$ cat src/rtl/ram_bus_arbiter_if.sv
// One rw_address/read/write request-response bus. A master drives the command
// side; the slave (RAM, or the arbiter facing a master) drives the responses.
interface ram_bus_arbiter_if;
   logic [31:0] rw_address;
   logic [31:0] read_data;
   logic        read_request;
   logic        read_response;
   logic [31:0] write_data;
   logic [3:0]  write_strobe;
   logic        write_request;
   logic        write_response;

   modport master (
      output rw_address, read_request, write_data, write_strobe, write_request,
      input  read_data, read_response, write_response
   );

   modport slave (
      input  rw_address, read_request, write_data, write_strobe, write_request,
      output read_data, read_response, write_response
   );
endinterface

$ cat src/rtl/ram_bus_arbiter.sv
// Two-master arbiter in front of a single-port RAM: one granted transaction at a
// time, registered one-cycle slave request, responses routed back to the winner.
module ram_bus_arbiter #(
   parameter bit FIXED_PRIORITY = 1'b0
) (
   input  logic              clock,
   input  logic              reset_n,
   ram_bus_arbiter_if.slave  m0,
   ram_bus_arbiter_if.slave  m1,
   ram_bus_arbiter_if.master s
);
   localparam int NUM_M = 2;

   typedef enum logic [1:0] {IDLE, ISSUE, WAIT} state_e;

   typedef struct packed {
      logic [31:0] addr;
      logic [31:0] wdata;
      logic [3:0]  strb;
      logic        rd;
      logic        wr;
   } cmd_t;

   state_e            state_q, state_d;
   logic              grant_q, grant_d;
   logic              last_q, last_d;
   logic              rd_pend_q, rd_pend_d;
   logic              wr_pend_q, wr_pend_d;
   logic              s_rreq_q, s_rreq_d;
   logic              s_wreq_q, s_wreq_d;
   logic [31:0]       s_addr_q, s_addr_d;
   logic [31:0]       s_wdata_q, s_wdata_d;
   logic [3:0]        s_strb_q, s_strb_d;

   cmd_t [NUM_M-1:0]        mcmd;
   logic [NUM_M-1:0]        pend;
   logic [NUM_M-1:0]        rresp, wresp;
   logic [NUM_M-1:0][31:0]  rdata;
   logic                    winner;

   assign mcmd[0] = '{addr: m0.rw_address, wdata: m0.write_data, strb: m0.write_strobe,
                      rd: m0.read_request, wr: m0.write_request};
   assign mcmd[1] = '{addr: m1.rw_address, wdata: m1.write_data, strb: m1.write_strobe,
                      rd: m1.read_request, wr: m1.write_request};

   for (genvar i = 0; i < NUM_M; i++) begin : g_master
      logic sel;
      assign pend[i]  = mcmd[i].rd | mcmd[i].wr;
      assign sel      = (state_q == WAIT) && (grant_q == 1'(i));
      assign rresp[i] = sel & rd_pend_q & s.read_response;
      assign wresp[i] = sel & wr_pend_q & s.write_response;
      assign rdata[i] = sel ? s.read_data : 32'h0;
   end

   // On a tie, round-robin hands the grant to whoever did not win last time.
   always_comb begin
      if (pend == 2'b11) winner = FIXED_PRIORITY ? 1'b0 : ~last_q;
      else               winner = pend[1] & ~pend[0];
   end

   always_comb begin
      state_d   = state_q;
      grant_d   = grant_q;
      last_d    = last_q;
      rd_pend_d = rd_pend_q;
      wr_pend_d = wr_pend_q;
      s_rreq_d  = 1'b0;
      s_wreq_d  = 1'b0;
      s_addr_d  = s_addr_q;
      s_wdata_d = s_wdata_q;
      s_strb_d  = s_strb_q;
      unique case (state_q)
         IDLE: begin
            if (|pend) begin
               grant_d   = winner;
               s_addr_d  = mcmd[winner].addr;
               s_wdata_d = mcmd[winner].wdata;
               s_strb_d  = mcmd[winner].strb;
               s_rreq_d  = mcmd[winner].rd;
               s_wreq_d  = mcmd[winner].wr;
               rd_pend_d = mcmd[winner].rd;
               wr_pend_d = mcmd[winner].wr;
               state_d   = ISSUE;
            end
         end
         ISSUE: state_d = WAIT;
         WAIT: begin
            // Read and write responses may land in either order or together.
            rd_pend_d = rd_pend_q & ~s.read_response;
            wr_pend_d = wr_pend_q & ~s.write_response;
            if (!rd_pend_d && !wr_pend_d) begin
               last_d  = grant_q;
               state_d = IDLE;
            end
         end
         default: state_d = IDLE;
      endcase
   end

   always_ff @(posedge clock or negedge reset_n) begin
      if (!reset_n) begin
         state_q   <= IDLE;
         grant_q   <= 1'b0;
         last_q    <= 1'b1;
         rd_pend_q <= 1'b0;
         wr_pend_q <= 1'b0;
         s_rreq_q  <= 1'b0;
         s_wreq_q  <= 1'b0;
         s_addr_q  <= 32'h0;
         s_wdata_q <= 32'h0;
         s_strb_q  <= 4'h0;
      end else begin
         state_q   <= state_d;
         grant_q   <= grant_d;
         last_q    <= last_d;
         rd_pend_q <= rd_pend_d;
         wr_pend_q <= wr_pend_d;
         s_rreq_q  <= s_rreq_d;
         s_wreq_q  <= s_wreq_d;
         s_addr_q  <= s_addr_d;
         s_wdata_q <= s_wdata_d;
         s_strb_q  <= s_strb_d;
      end
   end

   assign s.rw_address    = s_addr_q;
   assign s.write_data    = s_wdata_q;
   assign s.write_strobe  = s_strb_q;
   assign s.read_request  = s_rreq_q;
   assign s.write_request = s_wreq_q;

   assign m0.read_data      = rdata[0];
   assign m0.read_response  = rresp[0];
   assign m0.write_response = wresp[0];
   assign m1.read_data      = rdata[1];
   assign m1.read_response  = rresp[1];
   assign m1.write_response = wresp[1];
endmodule

$ cat src/flat_wrapper.sv
// flat-port wrapper written by rule: the top's interface ports become plain ports
module ram_bus_arbiter_flat 
#(
   parameter bit FIXED_PRIORITY = 1'b0
)
  (clock, reset_n, m0_rw_address, m0_read_request, m0_write_data, m0_write_strobe, m0_write_request, m0_read_data, m0_read_response, m0_write_response, m1_rw_address, m1_read_request, m1_write_data, m1_write_strobe, m1_write_request, m1_read_data, m1_read_response, m1_write_response, s_rw_address, s_read_request, s_write_data, s_write_strobe, s_write_request, s_read_data, s_read_response, s_write_response);
  ram_bus_arbiter_if m0_i ();
  ram_bus_arbiter_if m1_i ();
  ram_bus_arbiter_if s_i ();
  input  logic clock;
  input  logic reset_n;
  input wire logic [$bits(m0_i.rw_address)-1:0] m0_rw_address;
  input wire logic [$bits(m0_i.read_request)-1:0] m0_read_request;
  input wire logic [$bits(m0_i.write_data)-1:0] m0_write_data;
  input wire logic [$bits(m0_i.write_strobe)-1:0] m0_write_strobe;
  input wire logic [$bits(m0_i.write_request)-1:0] m0_write_request;
  output wire logic [$bits(m0_i.read_data)-1:0] m0_read_data;
  output wire logic [$bits(m0_i.read_response)-1:0] m0_read_response;
  output wire logic [$bits(m0_i.write_response)-1:0] m0_write_response;
  input wire logic [$bits(m1_i.rw_address)-1:0] m1_rw_address;
  input wire logic [$bits(m1_i.read_request)-1:0] m1_read_request;
  input wire logic [$bits(m1_i.write_data)-1:0] m1_write_data;
  input wire logic [$bits(m1_i.write_strobe)-1:0] m1_write_strobe;
  input wire logic [$bits(m1_i.write_request)-1:0] m1_write_request;
  output wire logic [$bits(m1_i.read_data)-1:0] m1_read_data;
  output wire logic [$bits(m1_i.read_response)-1:0] m1_read_response;
  output wire logic [$bits(m1_i.write_response)-1:0] m1_write_response;
  output wire logic [$bits(s_i.rw_address)-1:0] s_rw_address;
  output wire logic [$bits(s_i.read_request)-1:0] s_read_request;
  output wire logic [$bits(s_i.write_data)-1:0] s_write_data;
  output wire logic [$bits(s_i.write_strobe)-1:0] s_write_strobe;
  output wire logic [$bits(s_i.write_request)-1:0] s_write_request;
  input wire logic [$bits(s_i.read_data)-1:0] s_read_data;
  input wire logic [$bits(s_i.read_response)-1:0] s_read_response;
  input wire logic [$bits(s_i.write_response)-1:0] s_write_response;
  assign m0_i.rw_address = m0_rw_address;
  assign m0_i.read_request = m0_read_request;
  assign m0_i.write_data = m0_write_data;
  assign m0_i.write_strobe = m0_write_strobe;
  assign m0_i.write_request = m0_write_request;
  assign m0_read_data = m0_i.read_data;
  assign m0_read_response = m0_i.read_response;
  assign m0_write_response = m0_i.write_response;
  assign m1_i.rw_address = m1_rw_address;
  assign m1_i.read_request = m1_read_request;
  assign m1_i.write_data = m1_write_data;
  assign m1_i.write_strobe = m1_write_strobe;
  assign m1_i.write_request = m1_write_request;
  assign m1_read_data = m1_i.read_data;
  assign m1_read_response = m1_i.read_response;
  assign m1_write_response = m1_i.write_response;
  assign s_rw_address = s_i.rw_address;
  assign s_read_request = s_i.read_request;
  assign s_write_data = s_i.write_data;
  assign s_write_strobe = s_i.write_strobe;
  assign s_write_request = s_i.write_request;
  assign s_i.read_data = s_read_data;
  assign s_i.read_response = s_read_response;
  assign s_i.write_response = s_write_response;
  ram_bus_arbiter #(.FIXED_PRIORITY(FIXED_PRIORITY)) u_core (.clock(clock), .reset_n(reset_n), .m0(m0_i), .m1(m1_i), .s(s_i));
endmodule
$ cat config.mk
export PLATFORM = asap7
export DESIGN_NAME = ram_bus_arbiter_flat
export DESIGN_NICKNAME = d
export VERILOG_FILES = /design/src/rtl/ram_bus_arbiter_if.sv /design/src/rtl/ram_bus_arbiter.sv /design/src/flat_wrapper.sv
export SDC_FILE = /design/constraint.sdc
export NUM_CORES = 1
export LEC_CHECK = 0
export ABC_AREA = 1
export BUFFER_PORTS_ARGS = -buffer_cell BUFx4_ASAP7_75t_R
export CORE_MARGIN = 1.5
export CORE_UTILIZATION = 44
export CORNER = TC
export DETAILED_ROUTE_END_ITERATION = 8
export PLACE_DENSITY = 0.77
export SLEW_MARGIN = 20
export SYNTH_ARGS = -nofsm -noshare
export SYNTH_HDL_FRONTEND = slang
export SYNTH_SLANG_ARGS = --single-unit
$ cat constraint.sdc
# times in ps, capacitances in fF
create_clock -name clock -period 217 [get_ports clock]
set_input_delay 32.55 -clock clock [delete_from_list [all_inputs] [get_ports clock]]
set_output_delay 32.55 -clock clock [all_outputs]
set_load 1 [all_outputs]
$ cat asap7_excerpts/config.mk
# Some lines of asap7/config.mk
# The design's config.mk overrides what is set with ?=.
export DONT_USE_CELLS          = *x1p*_ASAP7* *xp*_ASAP7*
export DONT_USE_CELLS          += SDF* ICG*
export PLACE_DENSITY ?= 0.60
export MIN_ROUTING_LAYER       ?= M2
export MIN_CLK_ROUTING_LAYER   ?= M4
export MAX_ROUTING_LAYER       ?= M7
$ cat asap7_excerpts/tech.lef
# Some lines of asap7/lef/asap7_tech_1x_201209.lef
LAYER M2
  TYPE ROUTING ;
  DIRECTION HORIZONTAL ;
  WIDTH 0.018 ;
  PITCH 0.045 0.036 ;
END M2
LAYER M3
  TYPE ROUTING ;
  DIRECTION VERTICAL ;
  PITCH 0.036 ;
  WIDTH 0.018 ;
END M3
LAYER M4
  TYPE ROUTING ;
  DIRECTION HORIZONTAL ;
  PITCH 0.048 ;
  WIDTH 0.024 ;
END M4
LAYER M5
  TYPE ROUTING ;
  DIRECTION VERTICAL ;
  PITCH 0.048 ;
  WIDTH 0.024 ;
END M5
LAYER M6
  TYPE ROUTING ;
  DIRECTION HORIZONTAL ;
  PITCH 0.064 ;
  WIDTH 0.032 ;
END M6
LAYER M7
  TYPE ROUTING ;
  DIRECTION VERTICAL ;
  PITCH 0.064 ;
  WIDTH 0.032 ;
  TYPE ROUTING ;
  DIRECTION VERTICAL ;
END M7
# Some lines of asap7/lef/asap7sc7p5t_28_R_1x_220121a.lef
SITE asap7sc7p5t
  CLASS CORE ;
  SIZE 0.054 BY 0.270 ;
END asap7sc7p5t
$ cat asap7_excerpts/setRC.tcl
# Some lines of asap7/setRC.tcl
# kohm/um and fF/um, for estimates until the routed wires are extracted.
set_layer_rc -layer M2 -resistance 4.62311E-02 -capacitance 1.84542E-01
set_layer_rc -layer M3 -resistance 3.63251E-02 -capacitance 1.53955E-01
set_layer_rc -layer M4 -resistance 2.03083E-02 -capacitance 1.89434E-01
set_layer_rc -layer M5 -resistance 1.93005E-02 -capacitance 1.71593E-01
set_layer_rc -layer M6 -resistance 1.18619E-02 -capacitance 1.76146E-01
set_layer_rc -layer M7 -resistance 1.25311E-02 -capacitance 1.47030E-01
set_wire_rc -signal -resistance 3.23151E-02 -capacitance 1.73323E-01
set_wire_rc -clock -resistance 5.13971E-02 -capacitance 1.44549E-01
$ cat asap7_excerpts/cells.lib
/* An excerpt, not the whole library; the values are those that the flow read. It holds, for a
   selection of cell families, the type with the most instances after synthesis of the first run.
   Some cells of the worst setup path after synthesis of the first run are included. Delay tables
   are given for some arcs of that path. The other tables are samples, cut to their first index
   points. Units and nominal conditions, the same in each file, are given once. Everything else is
   left out. */
/* asap7/lib/NLDM/asap7sc7p5t_INVBUF_RVT_TT_nldm_220122.lib.gz */
library (asap7sc7p5t_INVBUF_RVT_TT_nldm_211120) {
  delay_model : table_lookup;
  capacitive_load_unit (1,ff);
  leakage_power_unit : "1pW";
  time_unit : "1ps";
  voltage_unit : "1V";
  nom_temperature : 25;
  nom_voltage : 0.7;
  operating_conditions (PVT_0P7V_25C) {
    process : 1;
    temperature : 25;
    voltage : 0.7;
  }
  lu_table_template (delay_template_7x7_x1) {
    variable_1 : input_net_transition;
    variable_2 : total_output_net_capacitance;
  }
  cell (BUFx2_ASAP7_75t_R) {
    area : 0.0729;
    pin (Y) {
      direction : output;
      function : "A";
      timing () {
        related_pin : "A";
        timing_sense : positive_unate;
        timing_type : combinational;
        cell_fall (delay_template_7x7_x1) {
          index_1 ("5, 10, 20, 40, 80, 160, 320");
          index_2 ("1.44, 2.88, 5.76, 11.52, 23.04, 46.08, 92.16");
          values ( \
            "18.469, 21.5177, 26.7805, 36.4587, 55.2937, 92.8053, 167.651", \
            "20.1543, 23.2247, 28.4881, 38.1668, 57.0363, 94.5265, 169.396", \
            "23.8343, 26.8191, 32.0155, 41.7962, 60.6564, 98.2173, 173.081", \
            "30.2713, 33.4216, 38.7057, 48.4234, 67.1997, 104.667, 179.54", \
            "39.1506, 42.5447, 48.1008, 57.9234, 76.8625, 114.324, 189.127", \
            "51.4428, 55.2048, 61.1634, 71.2342, 90.1515, 127.804, 202.553", \
            "67.8243, 72.1925, 78.8022, 89.4095, 108.375, 145.638, 220.33" \
          );
        }
      }
    }
    pin (A) {
      direction : input;
      capacitance : 0.534279;
    }
  }
  cell (INVx1_ASAP7_75t_R) {
    area : 0.04374;
    leakage_power () {
      value : 51.1588;
    }
    pin (Y) {
      direction : output;
      function : "!A";
    }
    pin (A) {
      direction : input;
      capacitance : 0.619928;
    }
  }
}
/* asap7/lib/NLDM/asap7sc7p5t_OA_RVT_TT_nldm_211120.lib.gz */
library (asap7sc7p5t_OA_RVT_TT_nldm_211120) {
  cell (OAI21x1_ASAP7_75t_R) {
    area : 0.11664;
    leakage_power () {
      value : 140.085;
    }
    pin (Y) {
      direction : output;
      function : "(!A1 * !A2) + (!B)";
    }
    pin (A1) {
      direction : input;
      capacitance : 1.1124;
    }
    pin (A2) {
      direction : input;
      capacitance : 0.952497;
    }
    pin (B) {
      direction : input;
      capacitance : 1.25069;
    }
  }
}
/* asap7/lib/NLDM/asap7sc7p5t_SEQ_RVT_TT_nldm_220123.lib */
library (asap7sc7p5t_SEQ_RVT_TT_nldm_220123) {
  power_lut_template (passive_power_template_7x1) {
    variable_1 : input_transition_time;
  }
  cell (DFFASRHQNx1_ASAP7_75t_R) {
    area : 0.37908;
    leakage_power () {
      value : 288.555;
    }
    pin (QN) {
      direction : output;
      function : "IQN";
    }
    pin (CLK) {
      direction : input;
      capacitance : 0.462899;
      internal_power () {
        when : "(!D * !RESETN * !SETN * !QN)";
        rise_power (passive_power_template_7x1) {
          index_1 ("5, 10, 20");
          values ( \
            "0.267014, 0.264108, 0.259228" \
          );
        }
      }
    }
    pin (D) {
      direction : input;
      capacitance : 0.561679;
    }
    pin (RESETN) {
      direction : input;
      capacitance : 0.73979;
    }
    pin (SETN) {
      direction : input;
      capacitance : 1.07945;
    }
    ff (IQN,IQNN) {
      clear : "!SETN";
      clocked_on : "CLK";
      next_state : "!D";
      preset : "!RESETN";
    }
  }
}
/* asap7/lib/NLDM/asap7sc7p5t_SIMPLE_RVT_TT_nldm_211120.lib.gz */
library (asap7sc7p5t_SIMPLE_RVT_TT_nldm_211120) {
  lu_table_template (delay_template_7x7_x1) {
    variable_1 : input_net_transition;
    variable_2 : total_output_net_capacitance;
  }
  cell (AND2x2_ASAP7_75t_R) {
    area : 0.08748;
    pin (Y) {
      direction : output;
      function : "(A * B)";
      timing () {
        related_pin : "B";
        timing_sense : positive_unate;
        timing_type : combinational;
        cell_fall (delay_template_7x7_x1) {
          index_1 ("5, 10, 20, 40, 80, 160, 320");
          index_2 ("1.44, 2.88, 5.76, 11.52, 23.04, 46.08, 92.16");
          values ( \
            "19.0076, 22.1021, 27.4, 37.0981, 55.9564, 93.4625, 168.359", \
            "20.6979, 23.8095, 29.1045, 38.8141, 57.6798, 95.1968, 170.106", \
            "24.3725, 27.4639, 32.7735, 42.4365, 61.305, 98.8263, 173.737", \
            "30.8326, 34.0313, 39.3245, 49.0644, 67.8802, 105.382, 180.273", \
            "39.9316, 43.3393, 48.9381, 58.8166, 77.7734, 115.191, 190.062", \
            "52.7046, 56.5145, 62.5248, 72.6568, 91.5942, 129.17, 203.843", \
            "70.514, 74.9035, 81.5415, 92.181, 111.274, 148.692, 223.792" \
          );
        }
      }
    }
    pin (A) {
      direction : input;
      capacitance : 0.483326;
    }
    pin (B) {
      direction : input;
      capacitance : 0.526322;
    }
  }
  cell (AND3x1_ASAP7_75t_R) {
    area : 0.08748;
    leakage_power () {
      value : 100.76;
    }
    pin (Y) {
      direction : output;
      function : "(A * B * C)";
    }
    pin (A) {
      direction : input;
      capacitance : 0.589755;
    }
    pin (B) {
      direction : input;
      capacitance : 0.553015;
    }
    pin (C) {
      direction : input;
      capacitance : 0.55229;
    }
  }
}
* Yosys cells after proc, flatten, opt, wreduce, memory -nomap -nowiden
Index checks and enable logic that the tools add are counted.
Storage, ports and cells: register bits after elaboration 76, output and inout bits 138, input bits 176, logic and storage cells 62
Operators by class: bitwise logic cells 18, muxes and demuxes 16, $lt $le $gt $ge 1, reduce and logical (&&, ||, !) cells 12, equal/unequal tests 5
Operators with widths (count):
- 2-to-1 mux 70 bit | 2
- 2-to-1 mux 32 bit | 2
- AND 1 bit | 11
- AND reduction 2 bit | 4
- 2-to-1 mux 1 bit | 7
- case mux 2 bit (3 select lines) | 1
- inverter 1 bit | 5
- equality test 2 bit, second input constant | 2
- 2-to-1 mux 2 bit | 2
- case mux 1 bit (2 select lines) | 2
- logical AND 1 bit | 3
- equality test 2 x 1 -> 1 bit, second input constant | 1
- logical NOT 1 bit | 2
- logical NOT 2 bit | 1
- < comparator 1 x 2 -> 1 bit, second input constant | 1
- inequality test 2 x 1 -> 1 bit, second input constant | 1
- inequality test 2 bit, second input constant | 1
- bitwise OR 1 bit | 2
- nonzero test 2 bit | 1
- OR reduction 2 bit | 1

* Depth between registers and ports, before layout
Gate-level depths: netlist of the first run.
word-level depth 8, depth in mapped cells 7, depth with buffers taken out 5

* Worst setup path after synthesis of the first run
Ideal clock, no wire load.
kind flip-flop to output port, from reg u_core.state_q[1], to out m1_read_data[10], stages on the path, launching flop included 6, data arrival time 206.2 ps, slack -21.8 ps, path buffers 1, path through DFFASRHQNx1 -> INVx2 -> NAND2x2 -> NOR2x2 -> BUFx2 -> AND2x2
On the way: longest elaborated chain between the ends 3
RTL lines:
- start, declared | RTL line ram_bus_arbiter.sv:24 | state_e state_q, state_d;
- start signal, assigned | RTL line ram_bus_arbiter.sv:113 | state_q <= state_d;
- equality test 2 bit | RTL line ram_bus_arbiter.sv:49 | assign sel = (state_q == WAIT) && (grant_q == 1'(i));
- logical AND 1 bit | RTL line ram_bus_arbiter.sv:49
- 2-to-1 mux 32 bit | RTL line ram_bus_arbiter.sv:52 | assign rdata[i] = sel ? s.read_data : 32'h0;
- end, declared | RTL line flat_wrapper.sv:25 | output wire logic [$bits(m1_i.read_data)-1:0] m1_read_data;
No other way between the ends.

* Worst setup path after layout of the first run
from reg u_core.state_q[0], to out m1_read_data[20]
Same word-level chain as after synthesis.

* Cells and area after synthesis of the first run, for the excerpt's cell types
Instances and area:
- OAI21x1 | count 209, area of all instances 24.378 um2
- INVx1 | count 143, area of all instances 6.255 um2
- DFFASRHQNx1 | count 76, area of all instances 28.810 um2
- AND3x1 | count 73, area of all instances 6.386 um2
- AND2x2 | count 66, area of all instances 5.774 um2
- BUFx2 | count 32, area of all instances 2.333 um2
- types not in the excerpt (16) | count 54, area of all instances 6.867 um2
- all cells | count 653, area of all instances 80.802 um2

* Worst setup path after synthesis of the first run, arc by arc
Ideal clock, no wire load.
Start of the path: kind flip-flop to output port, clock arrival at the launching flip-flop 0.0 ps
Arc by arc:
- DFFASRHQNx1 | pins CLK to QN, transitions rise to rise, slew at the input 0.0 ps, fanout 3, load capacitance 4.32 fF, arc delay 70.3 ps, arrival at the output 70.3 ps
- INVx2 | pins A to Y, transitions rise to fall, slew at the input 51.3 ps, fanout 3, load capacitance 3.64 fF, arc delay 20.9 ps, arrival at the output 91.3 ps
- NAND2x2 | pins B to Y, transitions fall to rise, slew at the input 23.4 ps, fanout 9, load capacitance 10.33 fF, arc delay 33.3 ps, arrival at the output 124.5 ps
- NOR2x2 | pins B to Y, transitions rise to fall, slew at the input 52.4 ps, fanout 7, load capacitance 3.83 fF, arc delay 24.2 ps, arrival at the output 148.7 ps
- BUFx2 | pins A to Y, transitions fall to fall, slew at the input 26.8 ps, fanout 10, load capacitance 5.26 fF, arc delay 33.4 ps, arrival at the output 182.1 ps
- AND2x2 | pins B to Y, transitions fall to fall, slew at the input 22.3 ps, fanout 1, load capacitance 1.00 fF, arc delay 24.2 ps, arrival at the output 206.2 ps
End of the path: data arrival time 206.2 ps, required time 184.4 ps, slack -21.8 ps

==> results of run 1 <==
[worst max-delay path, cell delays in order, from the launching register on]
cell and delay [ps]:
DFFASRHQNx1 64, BUFx6f 24, NAND2x2 13, NOR2x2 16
BUFx12f 23, AND2x2 28, BUFx4 25
[worst paths after layout]
kind	depth (start not counted)	from	slack (ps)	end
worst min register to register	3	u_core.s.rw_address[26]	64	u_core.s.rw_address[26]
worst max register to register	10	u_core.state_q[0]	-54	u_core.grant_q
max in group asynchronous	5	reset_n	104	u_core.s.rw_address[9]
worst min-delay path	4	m1_read_request	7	u_core.s.write_request
min in group asynchronous	4	reset_n	15	u_core.last_q
worst max-delay path	6	u_core.state_q[0]	-83	m1_read_data[20]
[logic make-up after synthesis]
kind of cell | after synthesis | share of synthesized area
DFF | 76 | 0.3565
AOI/OAI and AO/OA | 220 | 0.3170
other | 1 | 0.0005413
and+or+nand+nor | 160 | 0.1777
buffers and inverters | 196 | 0.1481
[repair_timing]
action / CTS / global route
hold buffers: 72 / 0
cloned: 6 / 3
setup endpoints to repair: 135 / 139
resized for setup: 37 / 74
pin swaps: 1 / 16
hold endpoints to repair: 102 / 0
setup buffers: 5 / 3
[through the flow]
step	setup TNS (ps)	area (um^2)	instances	setup WS, ps
finish	-8330	132.4	1232	-82.58
CTS	-6700	128.5	1226	-77.60
floorplan	-918.4	84.30	728	-17.76
global route	-9765	132.4	1232	-94.12
global placement	-673.8	118.5	1127	-10.48
detailed placement	-858.7	118.5	1127	-12.81
[per-layer routing]
| metal | GRT usage | wire [um] | vias up |
|---|---|---|---|
| M1 | - | - | 2937 |
| M2 | 0.2313 | 842 | 3968 |
| M3 | 0.2152 | 1211 | 627 |
| M4 | 0.05422 | 359 | 209 |
| M5 | 0.05691 | 213 | 2 |
| M6 | 0 | 0 | 2 |
| M7 | 0 | 0 | - |
[cells in the final DEF, fill, tap and decap left out]
| master | count |
|---|---|
| NAND2x1 | 2 |
| AND2x2 | 46 |
| BUFx24 | 2 |
| DFFASRHQNx1 | 76 |
| INVx1 | 143 |
| AO21x1 | 1 |
| NAND2x2 | 2 |
| OA21x2 | 1 |
| AND3x4 | 1 |
| AOI21x1 | 9 |
| NOR2x1 | 9 |
| BUFx12f | 16 |
| AND2x4 | 21 |
| BUFx4 | 300 |
| BUFx16f | 1 |
| BUFx10 | 3 |
| BUFx3 | 13 |
| INVx3 | 1 |
| BUFx4f | 4 |
| AND3x1 | 72 |
| OAI21x1 | 209 |
| TIEHIx1 | 76 |
| OR3x1 | 2 |
| INVx6 | 1 |
| NOR2x2 | 2 |
| INVx4 | 2 |
| INVx2 | 3 |
| BUFx6f | 40 |
| OR2x2 | 2 |
| NAND3x1 | 1 |
| BUFx2 | 73 |
[flip-flops by register name, indices dropped and copies added, names as in the netlist, 2 cells and up]
name                   cells
u_core.state_q             2
u_core.s.rw_address       32
u_core.s.write_data       32
u_core.s.write_strobe      4
[final cells by class]
class                      instances  area [um^2]  area share
clock buffer                      12        1.400     0.01057
clock inverter                     4       0.3645    0.002752
inverter                         146        6.430     0.04855
multi-input combinational        380        41.26      0.3116
sequential                        76        28.81      0.2175
tap                               98        2.858     0.02158
tie                               76        3.324     0.02510
timing repair buffer             440        47.98      0.3623
[report_power, final]
group          leakage, uW  switching [uW]  internal, uW
clock              0.00219             159           127
combinational        0.107            1250          1300
sequential          0.0133            65.4           736
==> results.ini, run 1 <==
[timing]
tightest_slew_ps=161.4
fin_crit_sh=1.381
final_max_slew_viol_count=0
post-route-min-period_ps=299.6
grt_setup_unrepaired=yes
layout_setup_ws_ps=-82.58
slew_headroom=0.4957
hold_viol=0
skew_ps=3.684
report.final.setup_viol=138
fmax_mhz=3338
whs_ps=6.998

[hold_path]
min_path_type=in -> reg

[clock_network]
clock-sinks=76
clock_path_buffers=2
root_buffer=BUFx4
clk_pin_slew_ps=25
cts_tree=done
clk_latency_ps=64
numCtsBuffers=9
htreeDepth=3

[floorplanning]
die_w_um=16.55
dieArea_um2=273.9
rows=49
core_um2=178.6
initial_core_util=0.4524
ios=314
chipHeight_um=16.55

[pwr]
power.density_mw_per_mm2=27470
power.leakage_uw=0.1220
fin_total_pwr_uw=3638
vdd.ir_drop.worst_mv=10.97

[flow_run]
maxCapViolCount=0

[synthesis]
synth_common_cells=209 x OAI21x1, 143 x INVx1, 76 x DFFASRHQNx1
synth_area_leaders=DFFASRHQNx1 36%, OAI21x1 30%, AND3x1 7.9%
yosys_warnings=1
syn_area_um2=80.80
synth_seq_area_share=0.3565
postSynthCellCount=653
yosysTopAreaCellShare=0.3565
synth_top_area_cell=DFFASRHQNx1
ys_types=22
synthArstFlopShare=1.000
synth_most_common_cell=OAI21x1
avgSynthCellArea_um2=0.1237
ys_ff_latch=76
synth_ff_type=DFFASRHQNx1

[finish]
nets=1305
fin_util=0.7415
fillerInstances=916
area_growth_pct=63.89
drive_gt1_frac=0.4709
diodes=0

[setup_path]
crit_required_ps=184
critPathKind=reg -> out
cp-start-kind=flop
cp.arrival_ps=267
cp-end-kind=primary output
path_max_fanout=33

[route]
viasPerCell=6.287
route.detailed.drc=0
finalWirelength_um=2626
wl_per_cell_um=2.131
dr.pass1.iters=3
postRouteAntennaNets=0
vias=7745
drtIter0Drc=146

[global_route]
grt_overflow=0
grt_pass1_vias=7290
grt_start_max_net_pins=70
grt_pass1_wl_um=4014
track_usage=0.1133

[place]
routabilityCongestion=0.5890
port_buffers=313
dp.final_hpwl_um=1918

[outcome]
violations=negative setup slack
status=finished, violations left

Power figures use the tool's default switching activity.
==> run 2, diff against run 1 <==
- CORE_ASPECT_RATIO: not set -> 1.75
==> run 2 against run 1 <==
Effect of this change: the run still ends with negative setup slack unresolved; sequential cell count unchanged; design area down 1.3%; clock power up 7.0%; cell count up 2.4%; critical endpoint is now m1_read_data[10].
==> results.ini, run 2 (synthesis results as in run 1) <==
[finish]
drive_gt1_frac=0.4708
nets=1303
fin_area_um2=130.7
diodes=0
stdcell_count=1262
fillerInstances=894
area_growth_pct=61.78
final_cell_mix=319 x BUFx4, 209 x OAI21x1, 143 x INVx1
fin_util=0.7298
multiInputGateArea_um2=40.11
layout_commonest_cell=BUFx4
regArea_um2=28.81

[clock_network]
htreeDepth=3
clk_pin_slew_ps=26
clock_path_buffers=2
clk_latency_ps=65
cts_tree=done
root_buffer=BUFx4
numCtsBuffers=9
clock-sinks=76

[route]
drt-m2-wl_um=778
wl_m3_um=1324
route.detailed.drc=0
drtIter0Drc=86
wl_per_cell_um=2.109
dr.pass1.iters=4
finalWirelength_um=2661
postRouteAntennaNets=0
vias=7621
viasPerCell=6.039
wl_m4_um=309

[setup_path]
cp-end-kind=primary output
worstRegToRegCells=8
path_max_fanout=17
cp-start-kind=flop
crit_required_ps=184
r2r-start=u_core.state_q[0]
r2r-end=u_core.s.write_data[23]
cp.arrival_ps=267
r2r_setup_slack_ps=-36
critPathKind=reg -> out

[timing]
final_max_slew_viol_count=0
fin_crit_sh=1.382
skew_ps=4.551
hold_viol=0
layout_setup_ws_ps=-82.89
post-route-min-period_ps=299.9
slew_headroom=0.5430
tightest_slew_ps=146.2
grt_setup_unrepaired=yes
report.final.setup_viol=137
fmax_mhz=3335

[hold_path]
hold_start=m1_read_request
whs_path_depth=4
min_to=u_core.s.write_request
min_path_type=in -> reg

[global_route]
grt_pass1_wl_um=4035
track_usage=0.1159
grt_overflow=0
grt_pass1_vias=7379
grt_start_max_net_pins=48

[place]
place_area_um2=119.7
dp.cells=1161
dp.final_hpwl_um=2068
post-place-ws_ps=-24.74
port_buffers=313
routabilityCongestion=0.5690

[pwr]
power.leakage_uw=0.1152
vdd.ir_drop.worst_mv=11.49
power.density_mw_per_mm2=27490

[floorplanning]
dieArea_um2=277.1
rows=65
die_w_um=13.24
core_um2=179.1
initial_core_util=0.4511
ios=314
chipHeight_um=20.93

[outcome]
status=finished, violations left
violations=negative setup slack

[flow_run]
maxCapViolCount=0

-- run 2: worst max path at each step --
| stage | startpoint | to | slack [ps] | depth (start not counted) |
|---|---|---|---|---|
| after floorplan | u_core.state_q[1] | m1_read_data[10] | -18 | 5 |
| after global placement | u_core.state_q[0] | u_core.s.write_data[21] | -20 | 7 |
| after detailed placement | u_core.state_q[0] | u_core.s.write_data[20] | -25 | 7 |
| after CTS | u_core.state_q[1] | m0_read_response | -84 | 5 |
| after global routing | u_core.state_q[1] | m0_read_response | -93 | 5 |
| final | u_core.state_q[0] | m1_read_data[10] | -83 | 5 |
-- run 2: final cells by class --
type                    instances  area share
inverters                     146     0.04919
clock inverters                 2    0.001115
tie cells                      76     0.02543
flip-flops and latches         76      0.2204
multi-input cells             380      0.3068
well taps                     130     0.02900
repair buffers                438      0.3545
clock buffers                  14     0.01361
-- run 2: routing by layer --
metal,global-route usage,share of wire,vias to the layer above
M1,-,-,2933
M2,0.2080,0.29,3940
M3,0.2470,0.50,579
M4,0.04651,0.12,169
M5,0.06440,0.093,0
M6,0,0,0
M7,0,0,-
-- run 2: repair_timing --
action | in CTS | in global routing
gates resized for setup | 43 | 4
hold buffers | 72 | 0
setup endpoints to repair | 137 | 140
cloned | 9 | 0
endpoints found under the hold margin | 100 | 0
pin swaps | 1 | 0
setup buffers | 6 | 0
-- run 2: metrics by stage --
step / total power [uW] / hold slack [ps] / TNS, ps
global placement: 3029 / 54.21 / -1502
finish: 3593 / 5.607 / -6881
floorplan: 2322 / 5.882 / -918.4
CTS: 3618 / 2.928 / -6859
global route: 3737 / 2.391 / -8136
detailed placement: 3042 / 54.12 / -1760
-- run 2: critical path: stages, from the launching register on --
cell and delay [ps]:
DFFASRHQNx1 80, NAND2x2 24, NOR2x2 18, BUFx6f 26, AND2x2 23, BUFx4 25
-- run 2: power breakdown --
part | leakage, uW | switching, uW | internal (uW) | total (uW)
registers | 0.0133 | 66.2 | 736 | 802
logic | 0.0994 | 1230 | 1250 | 2490
clock network | 0.00246 | 150 | 156 | 306
total | 0.115 | 1450 | 2140 | 3590
==> run 3, diff against run 2 <==
- CTS_CLUSTER_SIZE: not set -> 8
- PLACE_DENSITY: 0.77 -> 0.76
==> run 3 against run 2 <==
Effect of this change: the run still ends with negative setup slack unresolved; sequential power about the same; core utilization up 0.27 points; clock power down 24%; non-clock buffer count up 5; sequential cell count unchanged; via count up 0.94%; design area up 0.37%; sequential share of layout area down 0.081 points; clock skew down 0.33 ps.
==> results.ini, run 3 (synthesis results as in run 1) <==
[outcome]
status=finished, violations left
violations=negative setup slack

[clock_network]
numCtsBuffers=9
root_buffer=BUFx4
clock-sinks=76
cts_tree=done
clk_pin_slew_ps=23
clock_path_buffers=2
clk_latency_ps=63
htreeDepth=3

[route]
vias=7693
postRouteAntennaNets=0
wl_per_cell_um=2.135
dr.pass1.iters=2
viasPerCell=6.091
drtIter0Drc=73
finalWirelength_um=2696
route.detailed.drc=0

[place]
post-place-ws_ps=-27.73
dp.final_hpwl_um=2039
port_buffers=313
routabilityCongestion=0.5472

[global_route]
grt_overflow=0
track_usage=0.1170
grt_pass1_vias=7367
grt_pass1_wl_um=4093
grt_start_max_net_pins=50

[hold_path]
min_path_type=in -> async

[timing]
report.final.setup_viol=138
fmax_mhz=3371
slew_headroom=0.7297
layout_setup_ws_ps=-79.68
hold_viol=0
grt_setup_unrepaired=yes
post-route-min-period_ps=296.7
final_max_slew_viol_count=0
skew_ps=4.224
tightest_slew_ps=86.50
setup_tns_ps=-6508
fin_crit_sh=1.367

[floorplanning]
dieArea_um2=277.1
core_um2=179.1
initial_core_util=0.4511
ios=314
chipHeight_um=20.93
rows=65
die_w_um=13.24

[finish]
diodes=0
layout_commonest_cell=BUFx4
nets=1308
area_growth_pct=62.38
final_cell_mix=320 x BUFx4, 209 x OAI21x1, 143 x INVx1
fillerInstances=919
drive_gt1_frac=0.4713

[setup_path]
critPathKind=reg -> out
cp-start-kind=flop
crit_required_ps=184
path_max_fanout=18
cp-end-kind=primary output
cp.arrival_ps=264

[pwr]
power.density_mw_per_mm2=27450
vdd.ir_drop.worst_mv=11.30
power.leakage_uw=0.1165

[flow_run]
maxCapViolCount=0

## run 3: where the power goes
| group | internal, uW | leakage [uW] | switching (uW) | total, uW |
|---|---|---|---|---|
| sequential | 736 | 0.0133 | 65.6 | 802 |
| clock | 99.2 | 0.00145 | 135 | 234 |
| combinational | 1310 | 0.102 | 1260 | 2570 |
## run 3: timing repair
action	4_1_cts	5_1_grt
gates resized for setup	64	18
pin swaps	2	4
cloned	15	1
hold buffers	71	0
setup endpoints to repair	137	140
hold endpoints to repair	97	0
setup buffers	8	3
## run 3: area by class of cell
cell class | count | area (um^2) | area share
timing repair buffer | 443 | 47.56 | 0.3625
sequential | 76 | 28.81 | 0.2196
inverter | 146 | 6.430 | 0.04901
tie | 76 | 3.324 | 0.02534
clock buffer | 12 | 1.239 | 0.009446
tap | 130 | 3.791 | 0.02889
multi-input combinational | 380 | 40.05 | 0.3053
## run 3: final timing paths
check                                       start                       to  slack (ps)  depth (start not counted)
max in group asynchronous                 reset_n  u_core.s.rw_address[28]         137                          4
min                                       reset_n   u_core.s.write_data[5]           6                          3
min in group clock                m1_read_request   u_core.s.write_request           7                          4
max                             u_core.state_q[1]        m0_write_response         -80                          5
min reg2reg                u_core.s.write_data[0]   u_core.s.write_data[0]          64                          3
max reg2reg                     u_core.state_q[0]  u_core.s.write_data[12]         -31                          8
## run 3: worst max-delay path, stage by stage (launching register included)
cell and delay (ps):
DFFASRHQNx1 67, INVx2 19, AND3x2 37, BUFx6f 26
AND3x1 27, BUFx4 24
## run 3: routing by layer
metal	GRT usage	vias up	wire length (um)
M1	-	2939	-
M2	0.2167	4035	816
M3	0.2509	557	1353
M4	0.04806	158	310
M5	0.05430	4	215
M6	0	0	0
M7	0	-	0
## run 3: through the flow
step / power (uW) / cell area [um^2] / instances / hold WS [ps] / util
after CTS: 3564 / 130.3 / 1262 / 2.033 / 0.7277
final: 3602 / 131.2 / 1263 / 5.709 / 0.7325
after global routing: 3742 / 131.2 / 1263 / 2.209 / 0.7325
after global placement: 2959 / 118.9 / 1156 / 48.44 / 0.6636
after detailed placement: 2974 / 118.9 / 1156 / 48.28 / 0.6636
after floorplan: 2322 / 84.30 / 728 / 5.882 / -
